## src/rtl/core_sram_bridge.sv

```systemverilog
// -----------------------------------------------------------------------------
// core_sram_bridge
//
// Slave endpoint for the core req/gnt/rvalid channel. Granted requests inside
// the address window are forwarded to a single-port synchronous SRAM with a
// fixed read latency; requests outside the window are granted locally and
// answered with an error. Exactly one response is returned per grant, strictly
// in grant order, MEM_LATENCY cycles after the grant.
//
// Ports:
//   clk, rst          clock (rising edge), asynchronous active-low reset
//   req/addr/we/be/wdata   core request (held stable by the core until gnt)
//   gnt               request accepted this cycle (combinational)
//   rvalid/rdata/err  in-order response; rdata is 0 for writes and errors
//   mem_req/mem_gnt   SRAM strobe and SRAM arbiter grant
//   mem_addr/mem_we/mem_be/mem_wdata   combinational copies of the request
//   mem_rdata         SRAM read data, MEM_LATENCY cycles after a read strobe
// -----------------------------------------------------------------------------
module core_sram_bridge #(
  parameter int unsigned ADDR_WIDTH      = 32,
  parameter int unsigned DATA_WIDTH      = 32,
  parameter int unsigned BE_WIDTH        = DATA_WIDTH / 8,
  parameter int unsigned MEM_AW          = 12,
  parameter logic [ADDR_WIDTH-1:0] ADDR_BASE = 32'h0000_0000,
  parameter int unsigned MEM_LATENCY     = 1,
  parameter int unsigned MAX_OUTSTANDING = 2
) (
  input  logic                  clk,
  input  logic                  rst,
  input  logic                  req,
  input  logic [ADDR_WIDTH-1:0] addr,
  input  logic                  we,
  input  logic [BE_WIDTH-1:0]   be,
  input  logic [DATA_WIDTH-1:0] wdata,
  output logic                  gnt,
  output logic                  rvalid,
  output logic [DATA_WIDTH-1:0] rdata,
  output logic                  err,
  output logic                  mem_req,
  input  logic                  mem_gnt,
  output logic [MEM_AW-1:0]     mem_addr,
  output logic                  mem_we,
  output logic [BE_WIDTH-1:0]   mem_be,
  output logic [DATA_WIDTH-1:0] mem_wdata,
  input  logic [DATA_WIDTH-1:0] mem_rdata
);

  localparam int unsigned CNT_W = $clog2(MAX_OUTSTANDING + 1);
  localparam logic [CNT_W-1:0] MAX_CNT = CNT_W'(MAX_OUTSTANDING);
  // Clears the in-window offset bits; what remains must equal the base.
  localparam logic [ADDR_WIDTH-1:0] WIN_MASK =
    ~((ADDR_WIDTH'(1) << (MEM_AW + 2)) - ADDR_WIDTH'(1));

  typedef struct packed {
    logic valid;
    logic is_read;
    logic err;
  } resp_t;

  resp_t            pipe [MEM_LATENCY];
  resp_t            last;
  logic [CNT_W-1:0] cnt;
  logic [CNT_W-1:0] cnt_next;
  logic             in_win;
  logic             room;

  assign last   = pipe[MEM_LATENCY-1];
  assign in_win = (addr & WIN_MASK) == ADDR_BASE;
  // A response leaving this cycle frees its slot for a grant in the same cycle.
  assign room   = (cnt < MAX_CNT) || last.valid;

  // Reset gates the handshake outputs so nothing is accepted while held.
  assign gnt     = rst & req & room & (mem_gnt | ~in_win);
  assign mem_req = rst & req & room & in_win;

  assign mem_addr  = addr[MEM_AW+1:2];
  assign mem_we    = we;
  assign mem_be    = be;
  assign mem_wdata = wdata;

  assign rvalid = last.valid;
  assign err    = last.valid & last.err;
  assign rdata  = (last.valid && last.is_read && !last.err) ? mem_rdata : '0;

  // Response pipeline: stage 0 captures each grant, stages shift every cycle
  // so the final stage lines up with the SRAM read data.
  // NOTE: the pipeline is only a few flops, so every field is reset, not just
  // the valid bits; sequential state is always assigned with <= so all stages
  // see the pre-edge values of their neighbours.
  always_ff @(posedge clk or negedge rst) begin
    if (!rst) begin
      for (int i = 0; i < MEM_LATENCY; i++) pipe[i] <= '0;
    end else begin
      pipe[0] <= '{valid: gnt, is_read: ~we, err: ~in_win};
      for (int i = 1; i < MEM_LATENCY; i++) pipe[i] <= pipe[i-1];
    end
  end

  // NOTE: cnt_next gets its default first so no path leaves it unassigned,
  // which would otherwise infer a latch.
  always_comb begin
    cnt_next = cnt;
    if (gnt && !last.valid)      cnt_next = cnt + CNT_W'(1);
    else if (!gnt && last.valid) cnt_next = cnt - CNT_W'(1);
  end

  always_ff @(posedge clk or negedge rst) begin
    if (!rst) cnt <= '0;
    else      cnt <= cnt_next;
  end

endmodule

```

## config.mk

```make
export PLATFORM = asap7
export DESIGN_NAME = core_sram_bridge
export DESIGN_NICKNAME = d
export VERILOG_FILES = /design/src/rtl/core_sram_bridge.sv
export SDC_FILE = /design/constraint.sdc
export NUM_CORES = 1
export LEC_CHECK = 0
export BUFFER_PORTS_ARGS = -buffer_cell BUFx3_ASAP7_75t_R
export CAP_MARGIN = 20
export CORE_ASPECT_RATIO = 1.4
export CORE_UTILIZATION = 26
export CORNER = BC
export DETAILED_ROUTE_END_ITERATION = 8
export GPL_ROUTABILITY_DRIVEN = 1
export HOLD_SLACK_MARGIN = 8.0
export PLACE_DENSITY = 0.83
export SLEW_MARGIN = 20
export SYNTH_ARGS = -nofsm -noshare
export SYNTH_HDL_FRONTEND = slang
export SYNTH_SLANG_ARGS = --single-unit
export TNS_END_PERCENT = 1
```

## constraint.sdc

```tcl
# times in ps, capacitances in fF
create_clock -name clk -period 233 [get_ports clk]
set_clock_uncertainty 20 [all_clocks]
set_input_delay 23.3 -clock clk [delete_from_list [all_inputs] [get_ports clk]]
set_output_delay 23.3 -clock clk [all_outputs]
set_load 1 [all_outputs]
```

==> results by group, run 1 <==
Power and ir drop
  – Gate power share: 0.396
  – Switching share of power: 0.241
  – Peak VDD IR: 1.94 mV
  – Leakage: 0.0130 µW
  – Internal power: 89.9 µW
  – Power share of the clock group: 0.303
  – Sequential fraction of design power: 0.301
  – Net switching power: 28.5 µW
  – Power Dens Cells: 6610 mW/mm²

Clock tree
  – Resized cells post-CTS: 0
  – CTS Sinks: 5
  – Clock latency on the worst-skew pair: 27 ps
  – CTS max path bufs: 2
  – Reg clk slew, reported paths: 9 ps
  – CTS Buf Count: 3
  – H-tree depth: 1
  – Hold buffers post-CTS: 7
  – TritonCTS clock tree: built
  – CTS root buf: BUFx2
  – Setup bufs post-CTS: 0

Logic synthesis
  – Seq/Total Area, Yosys: 0.173
  – Yosys warns: 1
  – Avg Cell Area, Syn: 0.0944 µm²
  – Netlist cell types: 16
  – Synth top area cells: BUFx2 (35%), AND2x2 (27%), DFFASRHQNx1 (17%), OR4x1 (4.7%), XNOR2x2 (2.9%)
  – Top FF cell, synth: DFFASRHQNx1
  – Ys async rst share: 1.00
  – Post-synth top area share: 0.346
  – Count leader, synth: BUFx2
  – Mapped Area: 11.0 µm²
  – Post-synth top area cell: BUFx2
  – Post-synthesis cell count: 116
  – Register bit total from synthesis: 5
  – Commonest cells in the netlist: BUFx2 (52), AND2x2 (34), INVx1 (6)

Worst setup path
  – Critical Path AT: 174 ps
  – Endpoint type of the worst setup path: output pin
  – Critical path class: flop to output pin
  – Worst endpoint required time: 190 ps
  – Critical Path Fanout Max: 32
  – CP Launch Type: flop
  – Worst R2R End: cnt[0]
  – Worst R2R Start: rvalid
  – Worst R2R Setup Slack: 60 ps
  – Worst r2r path cells: 5

Detailed routing
  – Post-Route WL: 335 µm
  – Vias per cell: 4.77
  – Post-route ant nets: 0
  – Via count: 1088
  – DRC Markers: 0
  – Drt initial violations: 18
  – Routed wire per std cell: 1.47 µm
  – Drt pass-1 iters: 2

Floorplan
  – Std-Cell Rows: 28
  – Initial Util: 0.266
  – Core area: 41.2 µm²
  – Die H: 9.68 µm
  – Num ports: 190
  – DIE AREA: 72.4 µm²
  – Die X: 7.48 µm

STA
  – Final Critical Period: 217 ps
  – Slew headroom: 0.846
  – Final hold vios: 0
  – RSZ-0062 raised after global routing: no
  – Setup Viol. Count Final: 0
  – Period utilisation layout: 0.931
  – Fmax achieved: 4610 MHz
  – Worst Tran Pin Value: 49.1 ps
  – Slew Viols, Final: 0
  – Sum Neg Setup Slack: 0 ps

Hold path
  – Hold Path Depth: 3
  – Worst hold start: addr[19]
  – Worst hold-check path type: input pin to flop
  – Hold EP: last[0]

Place
  – Port Buf Inserts: 91
  – Dpl hpwl: 289 µm
  – Placer Congestion: 0.507

Outcome
  – Status: completed

Finish
  – Net count reported at finish: 278
  – Util after Layout: 0.434
  – Diode count: 0
  – Layout area overhead: 63.5%
  – Share of cells above drive strength 1: 0.837

Job
  – Max-cap violations: 0

Global routing
  – First-pass GRT wire length: 498 µm
  – Tot GR Track Use: 0.0546
  – Largest net degree at the start of global routing: 33
  – Vias in the first global route: 1088
  – Grt ovf: 0
## worst max-delay path: stages, from the launching register on
cell and delay [ps]:
DFFASRHQNx1 48, INVx1 13, AND3x1 19, BUFx3 29, AND2x2 22, BUFx3 12
## flip-flops by register name, indices dropped and copies added, names as in the netlist
signal and count:
cnt 2, last 2, rvalid 1
## per-layer routing
layer,part of all wire,track usage,vias up,wire (µm)
M3,0.32,0.0863,101,107
M4,0.20,0.0435,83,67
M7,0,0,-,0
M2,0.30,0.0932,447,102
M1,-,-,417,-
M6,0.042,0.0272,0,14
M5,0.13,0.0344,40,43
## cell families after synthesis
logic type	after synthesis	share of synthesized area
AOI/OAI and AO/OA	5	0.0546
xor gates and xnor gates	2	0.0293
buffers and inverters	58	0.370
DFF	5	0.173
other	1	0.00399
and+or+nand+nor	45	0.369
## layout by cell type, fill, tap and decap left out
master / count
DFFASRHQNx1: 5
BUFx2: 11
NAND2x1: 1
AO221x2: 1
AND4x1: 1
OAI21x1: 2
AND2x2: 34
NOR2x1: 1
OR3x1: 1
AND3x1: 1
OR3x2: 1
INVx1: 6
OR4x1: 5
OA21x2: 2
XNOR2x2: 2
BUFx3: 93
TIEHIx1: 5
## worst max path at each step
stage / startpoint / to / slack [ps] / depth (start not counted)
floorplan: rvalid / rdata[0] / 51 / 4
global placement: addr[17] / mem_req / 38 / 7
detailed placement: addr[17] / mem_req / 37 / 7
CTS: rvalid / rdata[19] / 15 / 5
global route: rvalid / rdata[7] / 8 / 5
finish: rvalid / rdata[19] / 16 / 5
## final cells by class
cell class,count,area (µm²)
tap,56,1.63
clock buffer,4,0.292
inverter,6,0.262
fill,204,23.3
tie,5,0.219
timing repair buffer,100,8.65
sequential,5,1.90
multi-input combinational,52,4.96
## power groups by stage
stage / logic [µW] / registers, µW / clock network (µW)
after global placement: 43.8 / 36.1 / 0
after CTS: 47.1 / 35.9 / 36.7
after global routing: 48.5 / 36.2 / 39.1
final: 46.9 / 35.6 / 35.9
after detailed placement: 44.2 / 36.4 / 0
after floorplan: 35.6 / 35.6 / 0
## per-stage QoR
| stage | area [µm²] | instances | power, µW | hold WS [ps] | setup WS, ps |
|---|---|---|---|---|---|
| after detailed placement | 17.1 | 217 | 80.6 | 0.174 | 37.4 |
| final | 17.9 | 228 | 118 | 13.9 | 16.0 |
| after CTS | 17.9 | 228 | 120 | 12.3 | 15.1 |
| after global routing | 17.9 | 228 | 124 | 12.1 | 7.55 |
| after floorplan | 11.1 | 120 | 71.2 | -13.6 | 50.5 |
| after global placement | 17.1 | 217 | 79.9 | -0.0619 | 37.8 |
Note: power is estimated with default switching activity, not from simulation.
==> run 2: changes to the inputs <==
--- a/config.mk
+++ b/config.mk
@@ -14,6 +14,7 @@
 export GPL_ROUTABILITY_DRIVEN = 1
 export HOLD_SLACK_MARGIN = 8.0
 export PLACE_DENSITY = 0.83
+export REMOVE_ABC_BUFFERS = 1
 export SLEW_MARGIN = 20
 export SYNTH_ARGS = -nofsm -noshare
 export SYNTH_HDL_FRONTEND = slang
==> run 2 against run 1 <==
Against the previous run: global-route usage increased by 4.5 points; die area unchanged; setup slack got worse by 0.43 ps; sequential power about the same; non-clock buffer count unchanged; clock power increased by 69%; clock-buffer cell count unchanged; combinational power about the same; sequential cell count unchanged.
==> results by group, run 2 (synthesis results as in run 1) <==
Global routing
  – Tot GR Track Use: 0.0994 (was 0.0546)
  – Largest net degree at the start of global routing: 33 (unchanged)
  – M2 Use GR: 0.0989 (was 0.0932)
  – Vias in the first global route: 1140 (was 1088)
  – GRT busiest layer: M5 (was M2)
  – M4 GRT Util: 0.107 (was 0.0435)
  – Grt ovf: 0 (unchanged)
  – First-pass GRT wire length: 803 µm (was 498 µm)
  – M3 Resource Use GR: 0.104 (was 0.0863)

Finish
  – Commonest non-fill, non-tap cell in the layout: BUFx3 (unchanged)
  – Final std cells w/o fill: 228 (unchanged)
  – Layout fillers: 215 (was 204)
  – Layout area overhead: 65.0% (was 63.5%)
  – Post-route cell area: 18.1 µm² (was 17.9 µm²)
  – Diode count: 0 (unchanged)
  – Area taken by flip-flops and latches: 1.90 µm² (unchanged)
  – Footprint of the multi-input gates: 4.96 µm² (unchanged)
  – Commonest non-fill, non-tap cells in the layout: BUFx3 (93), AND2x2 (34), BUFx2 (10) (was BUFx3 (93), AND2x2 (34), BUFx2 (11))
  – Net count reported at finish: 278 (unchanged)
  – Share of cells above drive strength 1: 0.837 (unchanged)

Clock tree
  – CTS Sinks: 5 (unchanged)
  – CTS Buf Count: 3 (unchanged)
  – CTS root buf: BUFx2 (unchanged)
  – CTS max path bufs: 2 (unchanged)
  – Setup bufs post-CTS: 0 (unchanged)
  – Clock latency on the worst-skew pair: 27 ps (about the same)
  – Reg clk slew, reported paths: 10 ps (was 9 ps)
  – TritonCTS clock tree: built (unchanged)
  – H-tree depth: 1 (unchanged)

STA
  – Slew headroom: 0.848 (was 0.846)
  – Post-route setup slack: 15.6 ps (was 16.0 ps)
  – Slew Viols, Final: 0 (unchanged)
  – Final hold vios: 0 (unchanged)
  – RSZ-0062 raised after global routing: no (unchanged)
  – Fmax achieved: 4600 MHz (was 4610 MHz)
  – Worst Tran Pin Value: 48.6 ps (was 49.1 ps)
  – Final Critical Period: 217 ps (about the same)
  – Period utilisation layout: 0.933 (was 0.931)
  – Sum Neg Setup Slack: 0 ps (unchanged)
  – Setup Viol. Count Final: 0 (unchanged)

Detailed routing
  – WL M3: 127 µm (was 107 µm)
  – DRC Markers: 0 (unchanged)
  – M2 wire length: 104 µm (was 102 µm)
  – Vias per cell: 4.83 (was 4.77)
  – Drt pass-1 iters: 4 (was 2)
  – Routed wire per std cell: 2.68 µm (was 1.47 µm)
  – Drt initial violations: 9 (was 18)
  – Via count: 1102 (was 1088)
  – Post-route ant nets: 0 (unchanged)
  – Post-Route WL: 610 µm (was 335 µm)
  – WL M4: 144 µm (was 67 µm)

Worst setup path
  – Delay-heaviest family, CP: buffers and inverters (unchanged)
  – Endpoint type of the worst setup path: output pin (unchanged)
  – Worst endpoint required time: 190 ps (about the same)
  – Critical Path Slowest Stage Cell: DFFASRHQNx1 (unchanged)
  – Critical Path AT: 174 ps (about the same)
  – Crit path buf inv count: 3 (unchanged)
  – CP Launch Type: flop (unchanged)
  – Critical Path Fanout Max: 32 (unchanged)
  – Crit-path cells: INVx1 > AND3x1 > BUFx3 > AND2x2 > BUFx3 (unchanged)
  – Max stage delay on crit path: 48 ps (about the same)
  – Critical path class: flop to output pin (unchanged)
  – Worst r2r path cells: 5 (unchanged)
  – Worst R2R Setup Slack: 63 ps (was 60 ps)
  – CP dominant cell by count: BUFx3 (unchanged)
  – Worst R2R End: cnt[0] (unchanged)
  – Worst R2R Start: rvalid (unchanged)

Outcome
  – Status: completed (unchanged)

Floorplan
  – DIE AREA: 72.4 µm² (unchanged)
  – Initial Util: 0.266 (unchanged)
  – Num ports: 190 (unchanged)
  – Core area: 41.2 µm² (unchanged)
  – Die X: 7.48 µm (unchanged)
  – Std-Cell Rows: 28 (unchanged)
  – Die H: 9.68 µm (unchanged)

Hold path
  – Worst hold start: addr[15] (was addr[19])
  – Hold EP: last[0] (unchanged)
  – Worst hold-check path type: input pin to flop (unchanged)
  – Hold Path Depth: 3 (unchanged)

Place
  – # placed instances: 217 (unchanged)
  – Placer Congestion: 0.601 (was 0.507)
  – Placed cell areas: 17.1 µm² (unchanged)
  – Port Buf Inserts: 91 (unchanged)
  – Dpl hpwl: 573 µm (was 289 µm)
  – Pre-CTS setup slack: 36.0 ps (was 37.4 ps)

Power and ir drop
  – Leakage: 0.0132 µW (was 0.0130 µW)
  – Tot Pwr: 143 µW (was 118 µW)
  – Power Dens Cells: 7920 mW/mm² (was 6610 mW/mm²)
  – Peak VDD IR: 2.17 mV (was 1.94 mV)

Job
  – Max-cap violations: 0 (unchanged)
## run 2: cell count changes in the layout (fill, tap and decap cells not counted)
cell	before	now
BUFx12	0	1
BUFx2	11	10
## run 2: layout make-up
class                   instances  share of cell area
repair buffers                100               0.479
multi-input cells              52               0.274
flip-flops and latches          5               0.105
well taps                      56              0.0904
clock buffers                   4              0.0250
inverters                       6              0.0145
tie cells                       5              0.0121
## run 2: worst max path at each step
stage	startpoint	end	slack, ps	cells after the start
3_5_place_dp	addr[17]	mem_req	36	7
5_1_grt	rvalid	rdata[0]	7	5
4_1_cts	rvalid	rdata[0]	14	5
3_3_place_gp	addr[17]	mem_req	37	7
2_1_floorplan	rvalid	rdata[0]	23	3
6_report	rvalid	rdata[0]	16	5
## run 2: repair_timing
item / CTS / global route
hold buffers: 7 / 0
resized for setup: 0 / 0
endpoints found under the hold margin: 6 / 0
## run 2: worst register-to-register path: stages, from the launching register on
cell and delay (ps):
DFFASRHQNx1 48, INVx1 13, BUFx3 18, OA21x2 18, OA21x2 20, XNOR2x2 22
## run 2: metal layers
metal	vias to the layer above	share of wire
M5	30	0.36
M6	6	0.018
M7	-	0
M1	417	-
M4	91	0.24
M3	115	0.21
M2	443	0.17
## run 2: report_power, final
part | internal [µW] | switching (µW) | leakage, µW
registers | 31.8 | 3.65 | 0.000599
logic | 35.5 | 11.3 | 0.0122
clock network | 45.7 | 15.0 | 0.000359
## run 2: metrics by stage
stage	hold WS, ps	utilization
2_1_floorplan	-13.6	-
3_3_place_gp	-0.263	0.415
3_5_place_dp	-0.122	0.415
4_1_cts	13.1	0.438
5_1_grt	13.1	0.438
6_report	13.8	0.438
==> run 3: changes to the inputs <==
--- a/config.mk
+++ b/config.mk
@@ -5,6 +5,7 @@
 export SDC_FILE = /design/constraint.sdc
 export NUM_CORES = 1
 export LEC_CHECK = 0
+export ABC_CLOCK_PERIOD_IN_PS = 233
 export BUFFER_PORTS_ARGS = -buffer_cell BUFx3_ASAP7_75t_R
 export CAP_MARGIN = 20
 export CORE_ASPECT_RATIO = 1.4
@@ -14,6 +15,7 @@
 export GPL_ROUTABILITY_DRIVEN = 1
 export HOLD_SLACK_MARGIN = 8.0
 export PLACE_DENSITY = 0.83
+export RECOVER_POWER = 100
 export REMOVE_ABC_BUFFERS = 1
 export SLEW_MARGIN = 20
 export SYNTH_ARGS = -nofsm -noshare
==> run 3 against run 2 <==
Against the previous run: hold slack worse by 0.26 ps; wire length unchanged; global-route usage unchanged; clock power is essentially flat; maximum frequency increased by 0.17%; critical path depth stayed put; die area did not move; largest power group unchanged.
==> results by group, run 3 (synthesis results as in run 1) <==
Worst setup path
  – Worst R2R Start: rvalid (unchanged)
  – Delay-heaviest family, CP: buffers and inverters (unchanged)
  – Worst R2R Setup Slack: 60 ps (was 63 ps)
  – CP Launch Type: flop (unchanged)
  – Worst R2R End: cnt[0] (unchanged)
  – Crit-path cells: INVx1 > AND3x1 > BUFx3 > AND2x2 > BUFx3 (unchanged)
  – Critical path class: flop to output pin (unchanged)
  – Worst endpoint required time: 190 ps (about the same)
  – Levels on crit path: 5 (unchanged)
  – CP dominant cell by count: BUFx3 (unchanged)
  – Critical Path Fanout Max: 32 (unchanged)
  – Crit path buf inv count: 3 (unchanged)
  – Endpoint type of the worst setup path: output pin (unchanged)
  – Critical Path AT: 174 ps (about the same)
  – Critical Path Slowest Stage Cell: DFFASRHQNx1 (unchanged)
  – Max stage delay on crit path: 48 ps (about the same)
  – Worst r2r path cells: 5 (unchanged)
  – Crit path launch: rvalid (unchanged)

Clock tree
  – CTS Buf Count: 3 (unchanged)
  – Setup bufs post-CTS: 0 (unchanged)
  – Hold buffers post-CTS: 7 (unchanged)
  – Resized cells post-CTS: 0 (unchanged)
  – TritonCTS clock tree: built (unchanged)
  – H-tree depth: 1 (unchanged)
  – CTS Sinks: 5 (unchanged)
  – Reg clk slew, reported paths: 10 ps (about the same)
  – CTS root buf: BUFx2 (unchanged)
  – CTS max path bufs: 2 (unchanged)
  – Clock latency on the worst-skew pair: 27 ps (about the same)

Power and ir drop
  – Peak VDD IR: 2.17 mV (about the same)
  – Power Dens Cells: 7940 mW/mm² (was 7920 mW/mm²)
  – Internal power: 113 µW (about the same)
  – Leakage: 0.0129 µW (was 0.0132 µW)
  – Sequential fraction of design power: 0.249 (was 0.248)
  – Switching share of power: 0.210 (was 0.209)
  – Net switching power: 29.8 µW (was 29.9 µW)
  – Gate power share: 0.325 (was 0.327)
  – Power share of the clock group: 0.426 (was 0.425)

STA
  – RSZ-0062 raised after global routing: no (unchanged)
  – Period utilisation layout: 0.931 (was 0.933)
  – Slew headroom: 0.847 (was 0.848)
  – Fmax achieved: 4610 MHz (was 4600 MHz)
  – Setup Viol. Count Final: 0 (unchanged)
  – Final hold vios: 0 (unchanged)
  – Worst Tran Pin Value: 49.0 ps (was 48.6 ps)
  – Final Critical Period: 217 ps (about the same)
  – Sum Neg Setup Slack: 0 ps (unchanged)
  – Slew Viols, Final: 0 (unchanged)

Detailed routing
  – Vias per cell: 4.82 (was 4.83)
  – Drt initial violations: 8 (was 9)
  – WL M4: 142 µm (was 144 µm)
  – Routed wire per std cell: 2.68 µm (unchanged)
  – Post-route ant nets: 0 (unchanged)
  – M2 wire length: 106 µm (was 104 µm)
  – Post-Route WL: 610 µm (unchanged)
  – Via count: 1099 (was 1102)
  – Drt pass-1 iters: 2 (was 4)
  – WL M3: 128 µm (was 127 µm)
  – DRC Markers: 0 (unchanged)

Finish
  – Layout fillers: 218 (was 215)
  – Footprint of the multi-input gates: 4.96 µm² (unchanged)
  – Share of cells above drive strength 1: 0.837 (unchanged)
  – Commonest non-fill, non-tap cell in the layout: BUFx3 (unchanged)
  – Layout area overhead: 63.8% (was 65.0%)
  – Commonest non-fill, non-tap cells in the layout: BUFx3 (84), AND2x2 (34), BUFx2 (19) (was BUFx3 (93), AND2x2 (34), BUFx2 (10))
  – Diode count: 0 (unchanged)
  – Net count reported at finish: 278 (unchanged)
  – Final std cells w/o fill: 228 (unchanged)
  – Area taken by flip-flops and latches: 1.90 µm² (unchanged)

Place
  – Dpl hpwl: 573 µm (unchanged)
  – Port Buf Inserts: 91 (unchanged)
  – # placed instances: 217 (unchanged)
  – Placer Congestion: 0.601 (unchanged)

Hold path
  – Hold Path Depth: 3 (unchanged)
  – Hold EP: last[0] (unchanged)
  – Worst hold-check path type: input pin to flop (unchanged)
  – Worst hold start: addr[15] (unchanged)

Global routing
  – Grt ovf: 0 (unchanged)
  – First-pass GRT wire length: 803 µm (unchanged)
  – Tot GR Track Use: 0.0994 (unchanged)
  – Vias in the first global route: 1140 (unchanged)
  – Largest net degree at the start of global routing: 33 (unchanged)

Floorplan
  – Initial Util: 0.266 (unchanged)
  – Std-Cell Rows: 28 (unchanged)
  – Num ports: 190 (unchanged)
  – Die X: 7.48 µm (unchanged)
  – Die H: 9.68 µm (unchanged)
  – Core area: 41.2 µm² (unchanged)
  – DIE AREA: 72.4 µm² (unchanged)

Outcome
  – Status: completed (unchanged)

Job
  – Max-cap violations: 0 (unchanged)
run 3: cell types whose count changed in the layout (fill, tap and decap cells not counted):
cell   delta
BUFx2     +9
BUFx3     -9
run 3: layer usage:
metal	up-vias	track usage
M7	-	0
M6	6	0.0236
M5	30	0.205
M4	89	0.107
M3	113	0.104
M2	444	0.0989
M1	417	-
run 3: area by class of cell:
type | instances | share of cell area
tie | 5 | 0.0122
tap | 56 | 0.0911
sequential | 5 | 0.106
inverter | 6 | 0.0146
multi-input combinational | 52 | 0.276
clock buffer | 4 | 0.0252
timing repair buffer | 100 | 0.475
run 3: tightest hold or removal path, cell delays in order:
cell	delay [ps]
BUFx3	9
OR4x1	11
OR3x2	14
run 3: worst max path at each step:
stage | end
detailed placement | mem_req
finish | rdata[20]
CTS | rdata[0]
global route | rdata[0]
floorplan | rdata[0]
global placement | mem_req
run 3: stage by stage:
stage / utilization / hold WS [ps] / setup WS [ps] / area (µm²) / total power, µW
2_1_floorplan: - / -13.6 / 22.7 / 7.33 / 50.9
4_1_cts: 0.438 / 13.1 / 14.1 / 18.1 / 143
3_5_place_dp: 0.415 / -0.122 / 36.0 / 17.1 / 80.2
6_report: 0.435 / 13.5 / 16.0 / 17.9 / 142
5_1_grt: 0.435 / 13.1 / 7.75 / 17.9 / 146
3_3_place_gp: 0.415 / -0.263 / 37.0 / 17.1 / 79.7
run 3: power by group through the flow:
| stage | Sequential [µW] | Clock, µW | Combinational, µW |
|---|---|---|---|
| floorplan | 35.6 | 0 | 15.4 |
| global placement | 36.0 | 0 | 43.8 |
| detailed placement | 36.1 | 0 | 44.2 |
| CTS | 35.5 | 60.8 | 46.8 |
| global route | 35.8 | 62.6 | 47.7 |
| finish | 35.5 | 60.7 | 46.2 |
